File: config.mk
export PLATFORM = asap7
export DESIGN_NAME = mem_port_arbiter_flat
export DESIGN_NICKNAME = d
export VERILOG_FILES = /design/src/rtl/mem_port_arbiter_pkg.sv /design/src/rtl/mem_port_arbiter_if.sv /design/src/rtl/mem_port_arbiter_rr_pick.sv /design/src/rtl/mem_port_arbiter.sv /design/src/flat_wrapper.sv
export SDC_FILE = /design/constraint.sdc
export NUM_CORES = 1
export LEC_CHECK = 0
export BUFFER_PORTS_ARGS = -buffer_cell BUFx2_ASAP7_75t_R
export CAP_MARGIN = 20
export CORE_MARGIN = 1.2
export CORE_UTILIZATION = 53
export CORNER = BC
export DETAILED_ROUTE_END_ITERATION = 7
export HOLD_SLACK_MARGIN = 12.0
export PLACE_DENSITY = 0.87
export SLEW_MARGIN = 10
export SYNTH_ARGS = -nofsm -noshare
export SYNTH_HDL_FRONTEND = slang
export SYNTH_SLANG_ARGS = --single-unit
File: constraint.sdc
# times in ps, capacitances in fF
create_clock -name clk -period 380 [get_ports clk]
set_input_delay 19 -clock clk [delete_from_list [all_inputs] [get_ports clk]]
set_output_delay 19 -clock clk [all_outputs]
set_load 3 [all_outputs]
File: src/rtl/mem_port_arbiter_pkg.sv
// Shared types and constants for the two-port memory arbiter.
// Latency: n/a (declarations only).
// Backpressure: n/a (declarations only).
package mem_port_arbiter_pkg;

  localparam int MARB_STATE_WIDTH = 2;

  typedef enum logic [MARB_STATE_WIDTH-1:0] {
    MARB_STATE_IDLE  = 2'd0,
    MARB_STATE_ISSUE = 2'd1,
    MARB_STATE_WAIT  = 2'd2,
    MARB_STATE_DONE  = 2'd3
  } marb_state_t;

  localparam logic MARB_PORT_CPU = 1'b0;
  localparam logic MARB_PORT_LDR = 1'b1;

  // Read latency is at most 4, so the countdown never needs more than 2 bits.
  localparam int MARB_CNT_WIDTH = 2;

  // Countdown start value loaded on leaving ISSUE for a read.
  function automatic logic [MARB_CNT_WIDTH-1:0] marb_wait_init(input int rd_latency);
    return MARB_CNT_WIDTH'(rd_latency - 1);
  endfunction

  // One-hot ack vector for a port index.
  function automatic logic [1:0] marb_onehot(input logic port);
    return (port == MARB_PORT_LDR) ? 2'b10 : 2'b01;
  endfunction

endpackage

File: src/rtl/mem_port_arbiter_if.sv
// Requester and memory-side signal bundle for mem_port_arbiter.
// Latency: n/a (wires only).
// Backpressure: req held until ack; the arbiter side is the slave modport.
interface mem_port_arbiter_if #(
  parameter int ADDR_WIDTH = 32,
  parameter int DATA_WIDTH = 32
);
  logic [1:0]            req_i;
  logic [1:0]            we_i;
  logic [ADDR_WIDTH-1:0] addr0_i;
  logic [ADDR_WIDTH-1:0] addr1_i;
  logic [DATA_WIDTH-1:0] wdata0_i;
  logic [DATA_WIDTH-1:0] wdata1_i;
  logic [1:0]            ack_o;
  logic [DATA_WIDTH-1:0] rdata_o;
  logic                  busy_o;
  logic                  owner_o;
  logic                  mem_en_o;
  logic                  mem_we_o;
  logic [ADDR_WIDTH-1:0] mem_addr_o;
  logic [DATA_WIDTH-1:0] mem_wdata_o;
  logic [DATA_WIDTH-1:0] mem_rdata_i;

  // Arbiter view.
  modport slave (
    input  req_i, we_i, addr0_i, addr1_i, wdata0_i, wdata1_i, mem_rdata_i,
    output ack_o, rdata_o, busy_o, owner_o,
    output mem_en_o, mem_we_o, mem_addr_o, mem_wdata_o
  );

  // Requester plus memory view.
  modport master (
    output req_i, we_i, addr0_i, addr1_i, wdata0_i, wdata1_i, mem_rdata_i,
    input  ack_o, rdata_o, busy_o, owner_o,
    input  mem_en_o, mem_we_o, mem_addr_o, mem_wdata_o
  );
endinterface

File: src/rtl/mem_port_arbiter_rr_pick.sv
// Combinational 2-way round-robin picker.
// Latency: 0 cycles.
// Backpressure: none; the caller only samples the result while idle.
module mem_arb_rr_pick (
  input  logic [1:0] req,
  input  logic       last_grant,
  output logic       valid,
  output logic       winner
);

  // A lone requester wins outright; a tie goes to the port that lost last time.
  always_comb begin
    valid  = |req;
    winner = req[1];
    if (req == 2'b11) begin
      winner = ~last_grant;
    end
  end

endmodule

File: src/rtl/mem_port_arbiter.sv
// Shares one single-port sync memory between CPU (port 0) and loader (port 1); MEM_ARB_STATS_EN adds grant counters.
// Latency: req seen in IDLE to ack is 2 cycles for writes, RD_LATENCY+2 for reads.
// Backpressure: one transaction at a time; other requests wait at the req level until the arbiter returns to IDLE.
module mem_port_arbiter
  import mem_port_arbiter_pkg::*;
#(
  parameter int ADDR_WIDTH = 32,
  parameter int DATA_WIDTH = 32,
  parameter int RD_LATENCY = 1
) (
  input  logic clk,
  input  logic rst,
  mem_port_arbiter_if.slave bus
`ifdef MEM_ARB_STATS_EN
  ,
  output logic [15:0] gnt_cnt0_o,
  output logic [15:0] gnt_cnt1_o
`endif
);

  marb_state_t               state;
  logic                      last_grant;
  logic                      cur_we;
  logic [MARB_CNT_WIDTH-1:0] cnt;
  logic                      pick_valid;
  logic                      pick_winner;

  mem_arb_rr_pick u_pick (
    .req        (bus.req_i),
    .last_grant (last_grant),
    .valid      (pick_valid),
    .winner     (pick_winner)
  );

  // Main FSM: latch the winner in IDLE, strobe memory in ISSUE, count out the
  // read latency in WAIT and pulse the owner's ack in DONE. All outputs are registered.
  always_ff @(posedge clk or negedge rst) begin
    if (!rst) begin
      state           <= MARB_STATE_IDLE;
      last_grant      <= MARB_PORT_LDR;
      cur_we          <= 1'b0;
      cnt             <= '0;
      bus.ack_o       <= 2'b00;
      bus.rdata_o     <= '0;
      bus.busy_o      <= 1'b0;
      bus.owner_o     <= MARB_PORT_CPU;
      bus.mem_en_o    <= 1'b0;
      bus.mem_we_o    <= 1'b0;
      bus.mem_addr_o  <= '0;
      bus.mem_wdata_o <= '0;
    end else begin
      // Strobes are single-cycle unless re-asserted below.
      bus.ack_o    <= 2'b00;
      bus.mem_en_o <= 1'b0;
      bus.mem_we_o <= 1'b0;
      case (state)
        MARB_STATE_IDLE: begin
          if (pick_valid) begin
            last_grant      <= pick_winner;
            bus.owner_o     <= pick_winner;
            cur_we          <= bus.we_i[pick_winner];
            bus.mem_en_o    <= 1'b1;
            bus.mem_we_o    <= bus.we_i[pick_winner];
            bus.mem_addr_o  <= (pick_winner == MARB_PORT_LDR) ? bus.addr1_i : bus.addr0_i;
            bus.mem_wdata_o <= (pick_winner == MARB_PORT_LDR) ? bus.wdata1_i : bus.wdata0_i;
            bus.busy_o      <= 1'b1;
            state           <= MARB_STATE_ISSUE;
          end
        end
        MARB_STATE_ISSUE: begin
          if (cur_we) begin
            bus.ack_o <= marb_onehot(bus.owner_o);
            state     <= MARB_STATE_DONE;
          end else begin
            cnt   <= marb_wait_init(RD_LATENCY);
            state <= MARB_STATE_WAIT;
          end
        end
        MARB_STATE_WAIT: begin
          if (cnt == '0) begin
            bus.rdata_o <= bus.mem_rdata_i;
            bus.ack_o   <= marb_onehot(bus.owner_o);
            state       <= MARB_STATE_DONE;
          end else begin
            cnt <= cnt - MARB_CNT_WIDTH'(1);
          end
        end
        MARB_STATE_DONE: begin
          bus.busy_o <= 1'b0;
          state      <= MARB_STATE_IDLE;
        end
        default: begin
          bus.busy_o <= 1'b0;
          state      <= MARB_STATE_IDLE;
        end
      endcase
    end
  end

`ifdef MEM_ARB_STATS_EN
  // Per-port completion counters, bumped once per DONE cycle and wrapping at 2^16.
  always_ff @(posedge clk or negedge rst) begin
    if (!rst) begin
      gnt_cnt0_o <= '0;
      gnt_cnt1_o <= '0;
    end else if (state == MARB_STATE_DONE) begin
      if (bus.owner_o == MARB_PORT_LDR) begin
        gnt_cnt1_o <= gnt_cnt1_o + 16'd1;
      end else begin
        gnt_cnt0_o <= gnt_cnt0_o + 16'd1;
      end
    end
  end
`endif

endmodule

File: src/flat_wrapper.sv
// flat-port wrapper written by rule: the top's interface ports become plain ports
module mem_port_arbiter_flat import mem_port_arbiter_pkg::*;
#(
  parameter int ADDR_WIDTH = 32,
  parameter int DATA_WIDTH = 32,
  parameter int RD_LATENCY = 1
)
  (clk, rst, bus_req_i, bus_we_i, bus_addr0_i, bus_addr1_i, bus_wdata0_i, bus_wdata1_i, bus_mem_rdata_i, bus_ack_o, bus_rdata_o, bus_busy_o, bus_owner_o, bus_mem_en_o, bus_mem_we_o, bus_mem_addr_o, bus_mem_wdata_o);
  mem_port_arbiter_if #(.ADDR_WIDTH(ADDR_WIDTH), .DATA_WIDTH(DATA_WIDTH)) bus_i ();
  input  logic clk;
  input  logic rst;
  input wire logic [$bits(bus_i.req_i)-1:0] bus_req_i;
  input wire logic [$bits(bus_i.we_i)-1:0] bus_we_i;
  input wire logic [$bits(bus_i.addr0_i)-1:0] bus_addr0_i;
  input wire logic [$bits(bus_i.addr1_i)-1:0] bus_addr1_i;
  input wire logic [$bits(bus_i.wdata0_i)-1:0] bus_wdata0_i;
  input wire logic [$bits(bus_i.wdata1_i)-1:0] bus_wdata1_i;
  input wire logic [$bits(bus_i.mem_rdata_i)-1:0] bus_mem_rdata_i;
  output wire logic [$bits(bus_i.ack_o)-1:0] bus_ack_o;
  output wire logic [$bits(bus_i.rdata_o)-1:0] bus_rdata_o;
  output wire logic [$bits(bus_i.busy_o)-1:0] bus_busy_o;
  output wire logic [$bits(bus_i.owner_o)-1:0] bus_owner_o;
  output wire logic [$bits(bus_i.mem_en_o)-1:0] bus_mem_en_o;
  output wire logic [$bits(bus_i.mem_we_o)-1:0] bus_mem_we_o;
  output wire logic [$bits(bus_i.mem_addr_o)-1:0] bus_mem_addr_o;
  output wire logic [$bits(bus_i.mem_wdata_o)-1:0] bus_mem_wdata_o;
  assign bus_i.req_i = bus_req_i;
  assign bus_i.we_i = bus_we_i;
  assign bus_i.addr0_i = bus_addr0_i;
  assign bus_i.addr1_i = bus_addr1_i;
  assign bus_i.wdata0_i = bus_wdata0_i;
  assign bus_i.wdata1_i = bus_wdata1_i;
  assign bus_i.mem_rdata_i = bus_mem_rdata_i;
  assign bus_ack_o = bus_i.ack_o;
  assign bus_rdata_o = bus_i.rdata_o;
  assign bus_busy_o = bus_i.busy_o;
  assign bus_owner_o = bus_i.owner_o;
  assign bus_mem_en_o = bus_i.mem_en_o;
  assign bus_mem_we_o = bus_i.mem_we_o;
  assign bus_mem_addr_o = bus_i.mem_addr_o;
  assign bus_mem_wdata_o = bus_i.mem_wdata_o;
  mem_port_arbiter #(.ADDR_WIDTH(ADDR_WIDTH), .DATA_WIDTH(DATA_WIDTH), .RD_LATENCY(RD_LATENCY)) u_core (.clk(clk), .rst(rst), .bus(bus_i));
endmodule
# Word level (Yosys, flattened, before mapping)
# Index checks and enable logic that the tools add are counted.
# Widths: inputs -> output; s select.
op_classes:
  eq_ne: 8
  addsub: 1
  muxes: 22
  n_reduce_logical: 10
  bitwise_logic: 1
  order_cmp: 1
op_table:
  columns: ["cell", "count"]
  rows:
  - ["$mux 32", 2]
  - ["$mux 2", 7]
  - ["$mux 1", 9]
  - ["$pmux 2 s2", 2]
  - ["$pmux 2 s4", 1]
  - ["$reduce_and 2->1", 4]
  - ["$eq 2x2->1 const B", 3]
  - ["$logic_not 2->1", 2]
  - ["$ne 2x1->1 const B", 2]
  - ["$ne 2x2->1 const B", 2]
  - ["$reduce_bool 2->1", 2]
  - ["$reduce_and 3->1", 1]
  - ["$eq 2x1->1 const B", 1]
  - ["$lt 1x2->1 const B", 1]
  - ["$pmux 1 s2", 1]
  - ["$reduce_or 2->1", 1]
  - ["$sub 2x1->2 const B", 1]
  - ["$not 1->1", 1]
totals:
  out_inout_bits: 102
  ff_bits: 108
  elab_cells: 55
  input_bits: 166

# Longest topological paths before layout
# Gate-level depths: netlist of run 1.
depth:
  depth_word: 6
  mapped_depth: 7

# By module
# From an unflattened synthesis of run 1, not the netlist that was laid out.
hier_totals:
  hier_cells: 609
  area_unflattened_um2: 81.765
by_module_without_submodules:
  columns: ["mod", "n_inst", "cells_per_inst", "area_each_um2", "seq_area_each_um2"]
  rows:
  - ["mem_port_arbiter", 1, 606, 81.502, 40.941]
  - ["mem_arb_rr_pick", 1, 3, 0.262, 0.000]

# Worst setup path after synthesis of run 1
# No wires, ideal clock.
synth_timing:
  path_type: "register to register"
  startpoint: "reg u_core.state[1]"
  endpoint: "reg, netlist name u_core.bus.rdata_o[0]"
  synth_period_minus_slack_ps: 165.3
  slack_ps: 214.7
  t_required_ps: 365.3
  setup_ps: 14.7
  path_stages_with_launch: 7
  arrival_ps: 150.6
  cell_sequence: "DFFASRHQNx1 -> BUFx6f -> INVx2 -> AND4x1 -> BUFx6f -> BUFx2 -> OA21x2"
synth_between:
  elab_chain_len: 2
synth_rtl:
  columns: ["element", "line", "source"]
  rows:
  - ["from (decl)", "mem_port_arbiter.sv:21", "marb_state_t state;"]
  - ["from (signal assigned)", "mem_port_arbiter.sv:39", "state <= MARB_STATE_IDLE;"]
  - ["from (signal assigned)", "mem_port_arbiter.sv:67", "state <= MARB_STATE_ISSUE;"]
  - ["from (signal assigned)", "mem_port_arbiter.sv:73", "state <= MARB_STATE_DONE;"]
  - ["$eq 2x2->1", "mem_port_arbiter.sv:56", "case (state)"]
  - ["$reduce_and 2->1 (no line)", null, null]
# Every way passes these cells.
# A chain may end at the register's enable or synchronous reset.

# Worst setup path in the final report of run 1
layout_timing:
  startpoint: "reg u_core.state[0]"
  endpoint: "reg, netlist name u_core.bus.mem_addr_o[25]"
layout_between:
  elab_chain_len: 2
layout_rtl:
  columns: ["element", "line"]
  rows:
  - ["$logic_not 2->1", "mem_port_arbiter.sv:56"]
  - ["$reduce_and 2->1 (no line)", null]
# Every way passes these cells.

==> results of run 1 <==
logic make-up (layout without fill, tap and decap cells):
| kind of cell | after synthesis | in the layout | share of synthesized area |
|---|---|---|---|
| compound gates | 174 | 174 | 0.2461 |
| xor+xnor | 1 | 1 | 0.002053 |
| buf+inv | 146 | 761 | 0.1054 |
| flops | 108 | 108 | 0.5240 |
| other cells | 1 | 108 | 0.0005598 |
| simple gates | 108 | 108 | 0.1219 |
worst reg2reg max path, stage delays in order, from the launching register on:
cell and delay, ps:
DFFASRHQNx1 66, OA21x2 28, NAND2x2 9, INVx2 52, BUFx6f 47, OA22x2 29
BUFx2 13
synthesized netlist by cell type:
cell / instances
DFFASRHQNx1: 108
XOR2x2: 1
OA211x2: 1
BUFx6f: 10
OR3x1: 1
OAI21x1: 3
TIEHIx1: 1
OA22x2: 64
BUFx2: 26
AND4x1: 1
AOI211x1: 1
OR2x2: 1
INVx1: 107
OA21x2: 5
NAND2x2: 1
NOR2x1: 32
INVx2: 2
AND2x2: 67
NAND2x1: 3
BUFx3: 1
AND3x1: 2
AO21x1: 100
through the flow:
step | utilization | hold WS (ps) | std cells | setup slack [ps]
2_1_floorplan | - | -6.792 | 645 | 214.7
6_report | 0.9085 | 13.42 | 1348 | 122.7
4_1_cts | 0.8248 | -5.930 | 1183 | 138.2
3_5_place_dp | 0.7110 | 33.90 | 969 | 153.8
5_1_grt | 0.9085 | 13.33 | 1348 | 123.4
3_3_place_gp | 0.7110 | 33.76 | 969 | 155.7
flip-flops by register name, summed over array words and instances (netlist names):
register,cells
u_core.cur_we,1
u_core.bus.mem_we_o,1
u_core.bus.ack_o,2
u_core.bus.rdata_o,32
u_core.bus.mem_en_o,1
u_core.bus.owner_o,1
u_core.bus.busy_o,1
u_core.bus.mem_addr_o,32
u_core.last_grant,1
u_core.cnt,2
u_core.state,2
u_core.bus.mem_wdata_o,32
cell type report:
cell class / count / area [um^2]
repair buffers: 636 / 46.69
flip-flops and latches: 108 / 40.94
multi-input cells: 283 / 28.93
fillers: 400 / 13.15
inverters: 109 / 4.797
tie cells: 108 / 4.724
well taps: 88 / 2.566
clock buffers: 10 / 1.152
clock inverters: 6 / 0.7582
report_power, final:
part,switching [uW],internal (uW)
clock network,162,86.9
logic,827,886
registers,123,749
total,1110,1720
layer usage:
metal	up-vias	global-route usage	routed length, um
M7	-	0	0
M6	0	0	0
M5	2	0.05681	165
M4	175	0.07819	525
M3	1121	0.2782	1537
M2	4482	0.2705	816
M1	3041	-	-
final timing paths:
kind / slack, ps / startpoint / to
max: 123 / u_core.state[0]$_DFFE_PN0P_ / u_core.bus.mem_addr_o[25]$_DFFE_PN0P_
min: 13 / bus_mem_rdata_i[5] / u_core.bus.rdata_o[5]$_DFFE_PN0P_
max in group asynchronous: 316 / rst / u_core.bus.rdata_o[6]$_DFFE_PN0P_
max reg2reg: 123 / u_core.state[0]$_DFFE_PN0P_ / u_core.bus.mem_addr_o[25]$_DFFE_PN0P_
min in group asynchronous: 19 / rst / u_core.bus.rdata_o[0]$_DFFE_PN0P_
min reg2reg: 44 / u_core.bus.owner_o$_DFFE_PN0P_ / u_core.bus.owner_o$_DFFE_PN0P_
layout by cell type (no fill, tap or decap):
master and count:
NAND2x1 3, AOI211x1 1, NOR2x1 32, OA22x2 64, NAND2x2 1, BUFx3 2
OA21x2 5, BUFx4 9, BUFx2 630, AND3x1 2, INVx5 2, INVx2 2
OR3x1 1, INVx1 107, OAI21x1 3, INVx3 2, TIEHIx1 108, DFFASRHQNx1 108
XOR2x2 1, BUFx12 1, BUFx6f 4, INVx4 1, AO21x1 100, OA211x2 1
AND4x2 1, AND2x2 67, CKINVDCx5p33 1, OR2x2 1
==> results.sh, run 1 <==
export IMPL_hpwl_um=1424
export IMPL_ir_worst_vdd_mv=7.306
export IMPL_core_um2=143.7
export IMPL_crit_required_ps=419
export IMPL_cellLeakagePower_uw=0.06343
export IMPL_ys_warn_count=1
export IMPL_drtIter0Drc=297
export IMPL_drive_gt1_frac=0.6310
export IMPL_initial_core_util=0.5437
export IMPL_synth_cells=538
export IMPL_hold_buffers=198
export IMPL_hold_viol=0
export IMPL_worstPathMaxFanout=40
export IMPL_cpLargestDelayFamily="buffers and inverters"
export IMPL_vias_per_cell=6.544
export IMPL_cp_start_kind="flip-flop"
export IMPL_clkLatencyLatePin_ps=52
export IMPL_synth_top_cell_area_share=0.5240
export IMPL_cts_sinks=108
export IMPL_avgSynthCellArea_um2=0.1452
export IMPL_period_minus_slack_ps=257.3
export IMPL_die_area_um2=211.4
export IMPL_post_cts_resized=0
export IMPL_skew_ps=4.520
export IMPL_synth_area_leaders="DFFASRHQNx1 52%, OA22x2 12%, AO21x1 11%, AND2x2 7.5%, INVx1 6.0%"
export IMPL_ys_seq_area_frac=0.5240
export IMPL_cts_tree="built"
export IMPL_place_congestion=0.5666
export IMPL_htreeDepth=3
export IMPL_min_path_type="input pin to flip-flop"
export IMPL_grt_max_degree=67
export IMPL_grt_pass1_vias=7334
export IMPL_max_freq_mhz=3887
export IMPL_rsz0062_at_grt="false"
export IMPL_overflow=0
export IMPL_synthToLayoutAreaGrowth_pct=67.08
export IMPL_r2r_cells=6
export IMPL_ant_nets=0
export IMPL_status="finished, final reports clean"
export IMPL_tightest_slew_ps=213.1
export IMPL_grt_first_pass_wirelength_um=3700
export IMPL_die_x_um=14.54
export IMPL_root_buffer="BUFx4"
export IMPL_wl_um=3045
export IMPL_drt_first_pass_iters=3
export IMPL_pin_count=268
export IMPL_num_vias=8821
export IMPL_pwr_density_cell_nw_per_um2=21720
export IMPL_port_buffer_count=267
export IMPL_slew_headroom=0.3339
export IMPL_place_area_um2=102.2
export IMPL_clock_path_buffers=2
export IMPL_critical_path_buf_inv_count=3
export IMPL_syn_area_um2=78.13
export IMPL_critPathArrivalTime_ps=296
export IMPL_fin_crit_sh=0.6770
export IMPL_path_clk_slew_ps=26
export IMPL_maxCapViolations=0
export IMPL_worst_path_stages=6
export IMPL_postLayoutCellArea_um2=130.5
export IMPL_tns_ps=0
export IMPL_max_stage_delay_ps=66
export IMPL_crit_chain="OA21x2 -> NAND2x2 -> INVx2 -> BUFx6f -> OA22x2 -> BUFx2"
export IMPL_nNetsFinal=1421
export IMPL_drv_slew=0
export IMPL_rows=44
export IMPL_die_y_um=14.54
export IMPL_cp_end_kind="flip-flop"
export IMPL_n_antenna_cell=0
export IMPL_ys_types=22
export IMPL_hold_depth=5
export IMPL_slowest_stage="DFFASRHQNx1"
export IMPL_yosysTopAreaCell="DFFASRHQNx1"
export IMPL_cts_made_buffers=9
export IMPL_finalSetupViolCount=0
export IMPL_drc=0
export IMPL_cts_setup_buffers=0
export IMPL_grtUsageTotal=0.1390
export IMPL_yosys_register_bits=108
export IMPL_path_class="flip-flop to flip-flop"
export IMPL_avgRoutedWirePerCell_um=2.259
export IMPL_finalPower_uw=2835
No activity file was read; power rests on OpenSTA's default activity.
==> inputs of run 2 (changes only) <==
Settings changed: CORE_UTILIZATION 53 to 45, PLACE_DENSITY 0.87 to 0.79.
Clock period 380 ps to 210 ps, I/O delays scaled along.
==> run 2 against run 1 <==
The flow now finishes with violations (negative hold slack, negative setup slack). Final area increased by 5.3%. First-iteration DRC count shrank 17%. Worst setup slack worse by 120 ps. Final cell count increased by 7.2%. Critical path depth grew 1. Clock-buffer cell count is 1 higher. Sequential share of layout area decreased by 1.6 points. Wire length shrank 2.4%. Sequential cell count did not move. Sequential power rose by 79%. Critical path type unchanged. Largest cell class unchanged. Largest power group unchanged.
==> results.sh, run 2 (synthesis results as in run 1) <==
export IMPL_grt_pass1_vias=7130
export IMPL_hpwl_um=1493
export IMPL_pwr_density_cell_nw_per_um2=37170
export IMPL_synthToLayoutAreaGrowth_pct=75.91
export IMPL_path_class="flip-flop to flip-flop"
export IMPL_grtUsageTotal=0.1144
export IMPL_final_cell_mix="711 x BUFx2, 108 x DFFASRHQNx1, 108 x TIEHIx1"
export IMPL_die_area_um2=242.6
export IMPL_root_buffer="BUFx4"
export IMPL_period_minus_slack_ps=211.7
export IMPL_power_switching_uw=1962
export IMPL_drc=0
export IMPL_critical_path_buf_inv_count=3
export IMPL_rows=48
export IMPL_wl_um=2973
export IMPL_clkLatencyLatePin_ps=50
export IMPL_swShare=0.3840
export IMPL_max_freq_mhz=4724
export IMPL_reg_largest_list="u_core.bus.mem_addr_o (32), u_core.bus.mem_wdata_o (32), u_core.bus.rdata_o (32)"
export IMPL_cpLargestDelayFamily="buffers and inverters"
export IMPL_clock_power_share=0.087
export IMPL_cts_made_buffers=9
export IMPL_drt_first_pass_iters=4
export IMPL_place_area_um2=103.3
export IMPL_clock_path_buffers=2
export IMPL_path_clk_slew_ps=24
export IMPL_cp_end_kind="flip-flop"
export IMPL_ant_nets=0
export IMPL_tightest_slew_ps=108.0
export IMPL_core_um2=170.1
export IMPL_finalSetupViolCount=10
export IMPL_n_antenna_cell=0
export IMPL_cp_start_kind="flip-flop"
export IMPL_grt_max_degree=67
export IMPL_grt_first_pass_wirelength_um=3581
export IMPL_pin_count=268
export IMPL_cts_sinks=108
export IMPL_avgRoutedWirePerCell_um=2.057
export IMPL_worstPathMaxFanout=66
export IMPL_place_congestion=0.5730
export IMPL_critPathArrivalTime_ps=249
export IMPL_power_combinational_fraction=0.609
export IMPL_cellLeakagePower_uw=0.06798
export IMPL_initial_core_util=0.4594
export IMPL_finalPower_uw=5109
export IMPL_crit_top_cell="BUFx2"
export IMPL_final_cells=1445
export IMPL_num_vias=8808
export IMPL_seq_power_share=0.305
export IMPL_layout_commonest_cell="BUFx2"
export IMPL_ir_worst_vdd_mv=12.01
export IMPL_min_path_type="input pin to flip-flop"
export IMPL_max_stage_delay_ps=45
export IMPL_hold_slack_ps=-12.69
export IMPL_layout_setup_ws_ps=-1.686
export IMPL_post_place_cells=985
export IMPL_die_y_um=15.58
export IMPL_skew_ps=3.682
export IMPL_port_buffer_count=267
export IMPL_nNetsFinal=1510
export IMPL_cellInternalPower_uw=3147
export IMPL_hold_viol=11
export IMPL_vias_per_cell=6.096
export IMPL_drv_slew=0
export IMPL_cts_tree="built"
export IMPL_die_x_um=15.58
export IMPL_maxCapViolations=0
export IMPL_overflow=0
export IMPL_slew_headroom=0.6624
export IMPL_fin_crit_sh=1.008
export IMPL_htreeDepth=3
export IMPL_crit_chain="OA21x2 -> BUFx2 -> NAND2x2 -> BUFx6f -> AO21x1 -> OA22x2 -> BUFx2"
export IMPL_crit_required_ps=248
export IMPL_slowest_stage="DFFASRHQNx1"
export IMPL_status="finished with violations"
export IMPL_drtIter0Drc=246
export IMPL_postLayoutCellArea_um2=137.4
export IMPL_violations="negative hold slack, negative setup slack"
export IMPL_drive_gt1_frac=0.6553
[run 2: final timing paths]
check	cells after the start	end	slack [ps]	startpoint
max in group asynchronous	6	u_core.last_grant$_DFFE_PN1P_	126	rst
max reg2reg	7	u_core.bus.mem_addr_o[30]$_DFFE_PN0P_	-2	u_core.state[0]$_DFFE_PN0P_
min reg2reg	1	u_core.bus.owner_o$_DFFE_PN0P_	42	u_core.bus.owner_o$_DFFE_PN0P_
min in group asynchronous	6	u_core.bus.mem_addr_o[26]$_DFFE_PN0P_	22	rst
min	3	u_core.bus.mem_addr_o[25]$_DFFE_PN0P_	-13	bus_addr1_i[25]
max	7	u_core.bus.mem_addr_o[30]$_DFFE_PN0P_	-2	u_core.state[0]$_DFFE_PN0P_
[run 2: through the flow]
stage                       util  setup slack (ps)  TNS, ps  hold WS (ps)
after floorplan                -             44.73        0        -15.29
after global placement    0.6077             32.27        0         25.27
after detailed placement  0.6077             28.26        0         25.52
after CTS                 0.7040             12.16        0        -14.98
after global routing      0.8082           -0.8527  -0.8527        -15.18
final                     0.8082            -1.686   -9.536        -12.69
[run 2: final cells by class]
class / count / area, um^2
Tie cell: 108 / 4.724
Clock inverter: 5 / 0.4082
Fill cell: 615 / 32.62
Sequential cell: 108 / 40.94
Timing Repair Buffer: 725 / 53.52
Multi-Input combinational cell: 283 / 28.93
Tap cell: 96 / 2.799
Inverter: 109 / 4.797
Clock buffer: 11 / 1.327
[run 2: worst reg2reg max path, stage delays in order, from the launching register on]
cell and delay, ps:
DFFASRHQNx1 45, OA21x2 16, BUFx2 17, NAND2x2 11
BUFx6f 30, AO21x1 51, OA22x2 16, BUFx2 13
[run 2: power by group through the flow]
stage	registers [uW]	logic, uW	clock network, uW
after floorplan	1530	1810	0
after global placement	1560	2350	0
after detailed placement	1560	2360	0
after CTS	1540	2720	441
after global routing	1570	3200	461
final	1560	3110	442
[run 2: routing by layer]
metal	wire length, um	global-route usage	part of all wire
M3	1488	0.2187	0.50
M4	461	0.06320	0.16
M2	856	0.2325	0.29
M6	0	0	0
M5	166	0.05144	0.056
M7	0	0	0
[run 2: timing repair]
item / CTS / global route
setup buffers: 0 / 0
hold buffers: 201 / 243
hold endpoints to repair: 127 / 98
resized for setup: 0 / 0
==> inputs of run 3 (changes only) <==
--- a/config.mk
+++ b/config.mk
@@ -9,2 +9,3 @@
 export CAP_MARGIN = 20
+export CORE_ASPECT_RATIO = 1.4
 export CORE_MARGIN = 1.2
--- a/constraint.sdc
+++ b/constraint.sdc
@@ -4,2 +4,2 @@
 set_output_delay 10.5 -clock clk [all_outputs]
-set_load 3 [all_outputs]
+set_load 2 [all_outputs]
==> run 3 against run 2 <==
Global-route usage fell by 0.18 points. Sequential power barely moved. The run still ends with negative hold slack, negative setup slack unresolved. Final cell count rose by 2.0%. Sequential cell count did not move. Via count rose by 2.7%.
==> results.sh, run 3 (synthesis results as in run 1) <==
export IMPL_cp_start_kind="flip-flop"
export IMPL_fillers=528
export IMPL_htreeDepth=3
export IMPL_finalPower_uw=5031
export IMPL_multi_input_area_um2=28.93
export IMPL_die_area_um2=243.5
export IMPL_tightest_slew_ps=149.6
export IMPL_post_place_cells=1003
export IMPL_ant_nets=0
export IMPL_ir_worst_vdd_mv=17.82
export IMPL_hold_viol=22
export IMPL_layout_commonest_cell="BUFx2"
export IMPL_drc=0
export IMPL_timing_rr_start="u_core.state[1]$_DFFE_PN0P_"
export IMPL_min_path_type="input pin to flip-flop"
export IMPL_path_class="flip-flop to flip-flop"
export IMPL_swShare=0.3766
export IMPL_initial_core_util=0.4586
export IMPL_fin_crit_sh=1.066
export IMPL_drive_gt1_frac=0.6581
export IMPL_pwr_density_cell_nw_per_um2=36000
export IMPL_worstPathMaxFanout=66
export IMPL_final_cell_mix="722 x BUFx2, 108 x DFFASRHQNx1, 108 x TIEHIx1"
export IMPL_synthToLayoutAreaGrowth_pct=78.84
export IMPL_max_freq_mhz=4468
export IMPL_r2r_cells=5
export IMPL_grtUsageTotal=0.1125
export IMPL_cts_sinks=108
export IMPL_seq_power_share=0.311
export IMPL_postLayoutCellArea_um2=139.7
export IMPL_slew_headroom=0.5324
export IMPL_nNetsFinal=1521
export IMPL_status="finished with violations"
export IMPL_clock_power_share=0.089
export IMPL_grt_pass1_vias=7103
export IMPL_num_vias=9046
export IMPL_die_y_um=17.99
export IMPL_power_combinational_fraction=0.600
export IMPL_pin_count=268
export IMPL_port_buffer_count=267
export IMPL_drv_slew=0
export IMPL_cellInternalPower_uw=3136
export IMPL_skew_ps=3.282
export IMPL_critPathArrivalTime_ps=262
export IMPL_clkLatencyLatePin_ps=50
export IMPL_drtIter0Drc=171
export IMPL_final_cells=1474
export IMPL_grt_max_degree=67
export IMPL_worst_r2r_setup_slack_ps=-14
export IMPL_place_congestion=0.5647
export IMPL_cts_setup_buffers=0
export IMPL_clock_path_buffers=2
export IMPL_hold_depth=3
export IMPL_power_switching_uw=1895
export IMPL_avgRoutedWirePerCell_um=2.112
export IMPL_rows=57
export IMPL_crit_required_ps=248
export IMPL_core_um2=170.4
export IMPL_wl_um=3113
export IMPL_cts_made_buffers=9
export IMPL_n_antenna_cell=0
export IMPL_violations="negative hold slack, negative setup slack"
export IMPL_maxCapViolations=0
export IMPL_reg_largest_list="u_core.bus.mem_addr_o (32), u_core.bus.mem_wdata_o (32), u_core.bus.rdata_o (32)"
export IMPL_post_cts_resized=0
export IMPL_overflow=0
export IMPL_min_to="u_core.bus.mem_addr_o[24]$_DFFE_PN0P_"
export IMPL_grt_first_pass_wirelength_um=3506
export IMPL_finalSetupViolCount=38
export IMPL_cellLeakagePower_uw=0.06869
export IMPL_cts_tree="built"
export IMPL_vias_per_cell=6.137
export IMPL_hold_slack_ps=-13.03
export IMPL_regArea_um2=40.94
export IMPL_period_minus_slack_ps=223.8
export IMPL_drt_first_pass_iters=4
export IMPL_layout_setup_ws_ps=-13.81
export IMPL_reg2reg_to="u_core.bus.mem_addr_o[14]$_DFFE_PN0P_"
export IMPL_root_buffer="BUFx4"
export IMPL_hold_start="bus_addr1_i[24]"
export IMPL_place_area_um2=104.0
export IMPL_final_util=0.8202
export IMPL_path_clk_slew_ps=26
export IMPL_hpwl_um=1534
export IMPL_cp_end_kind="flip-flop"
export IMPL_die_x_um=13.54
==> run 3: cell count changes in the layout (fill, tap and decap cells not counted), moves of 2 or more <==
cell          before  now
BUFx2            711  722
INVx4              3    1
BUFx6f             8   11
BUFx3              6    3
CKINVDCx6p67       0    2
==> run 3: layout make-up <==
type | count | area share
well taps | 114 | 0.02379
clock buffers | 9 | 0.006573
repair buffers | 736 | 0.3900
tie cells | 108 | 0.03381
multi-input cells | 283 | 0.2070
inverters | 109 | 0.03433
clock inverters | 7 | 0.01148
flip-flops and latches | 108 | 0.2930
==> run 3: worst max path at each step <==
stage	from	endpoint	slack [ps]	cells past startpoint
floorplan	u_core.state[1]$_DFFE_PN0P_	u_core.bus.rdata_o[0]$_DFFE_PN0P_	45	6
global placement	u_core.state[1]$_DFFE_PN0P_	u_core.last_grant$_DFFE_PN1P_	26	5
detailed placement	u_core.state[1]$_DFFE_PN0P_	u_core.last_grant$_DFFE_PN1P_	24	5
CTS	u_core.state[1]$_DFFE_PN0P_	u_core.bus.rdata_o[26]$_DFFE_PN0P_	17	6
global route	u_core.state[1]$_DFFE_PN0P_	u_core.bus.mem_addr_o[11]$_DFFE_PN0P_	-11	5
finish	u_core.state[1]$_DFFE_PN0P_	u_core.bus.mem_addr_o[14]$_DFFE_PN0P_	-14	5
==> run 3: power groups by stage <==
stage	clock, uW	combinational, uW	sequential [uW]
after global placement	0	2220	1550
after CTS	446	2610	1530
final	447	3020	1570
after global routing	466	3110	1580
after floorplan	0	1670	1530
after detailed placement	0	2240	1560
==> run 3: through the flow <==
step                worst slack [ps]  setup TNS (ps)
floorplan                      44.75               0
global placement               25.98               0
detailed placement             24.06               0
CTS                            17.47               0
global route                  -10.95          -182.5
finish                        -13.81          -311.6
==> run 3: critical path, stage by stage, from the launching register on <==
cell and delay, ps:
DFFASRHQNx1 67, NAND2x2 21, BUFx6f 24, AO21x1 25, OA22x2 16, BUFx2 13
==> run 3: timing repair <==
action,4_1_cts,5_1_grt
hold buffers,208,247
endpoints found under the hold margin,208,99
setup endpoints to repair,0,0
==> run 3: routing by layer <==
layer / up-vias / wire length [um] / track usage
M1: 3241 / - / -
M2: 4637 / 819 / 0.2229
M3: 1004 / 1621 / 0.2297
M4: 164 / 466 / 0.04547
M5: 0 / 205 / 0.05553
M6: 0 / 0 / 0
M7: - / 0 / 0
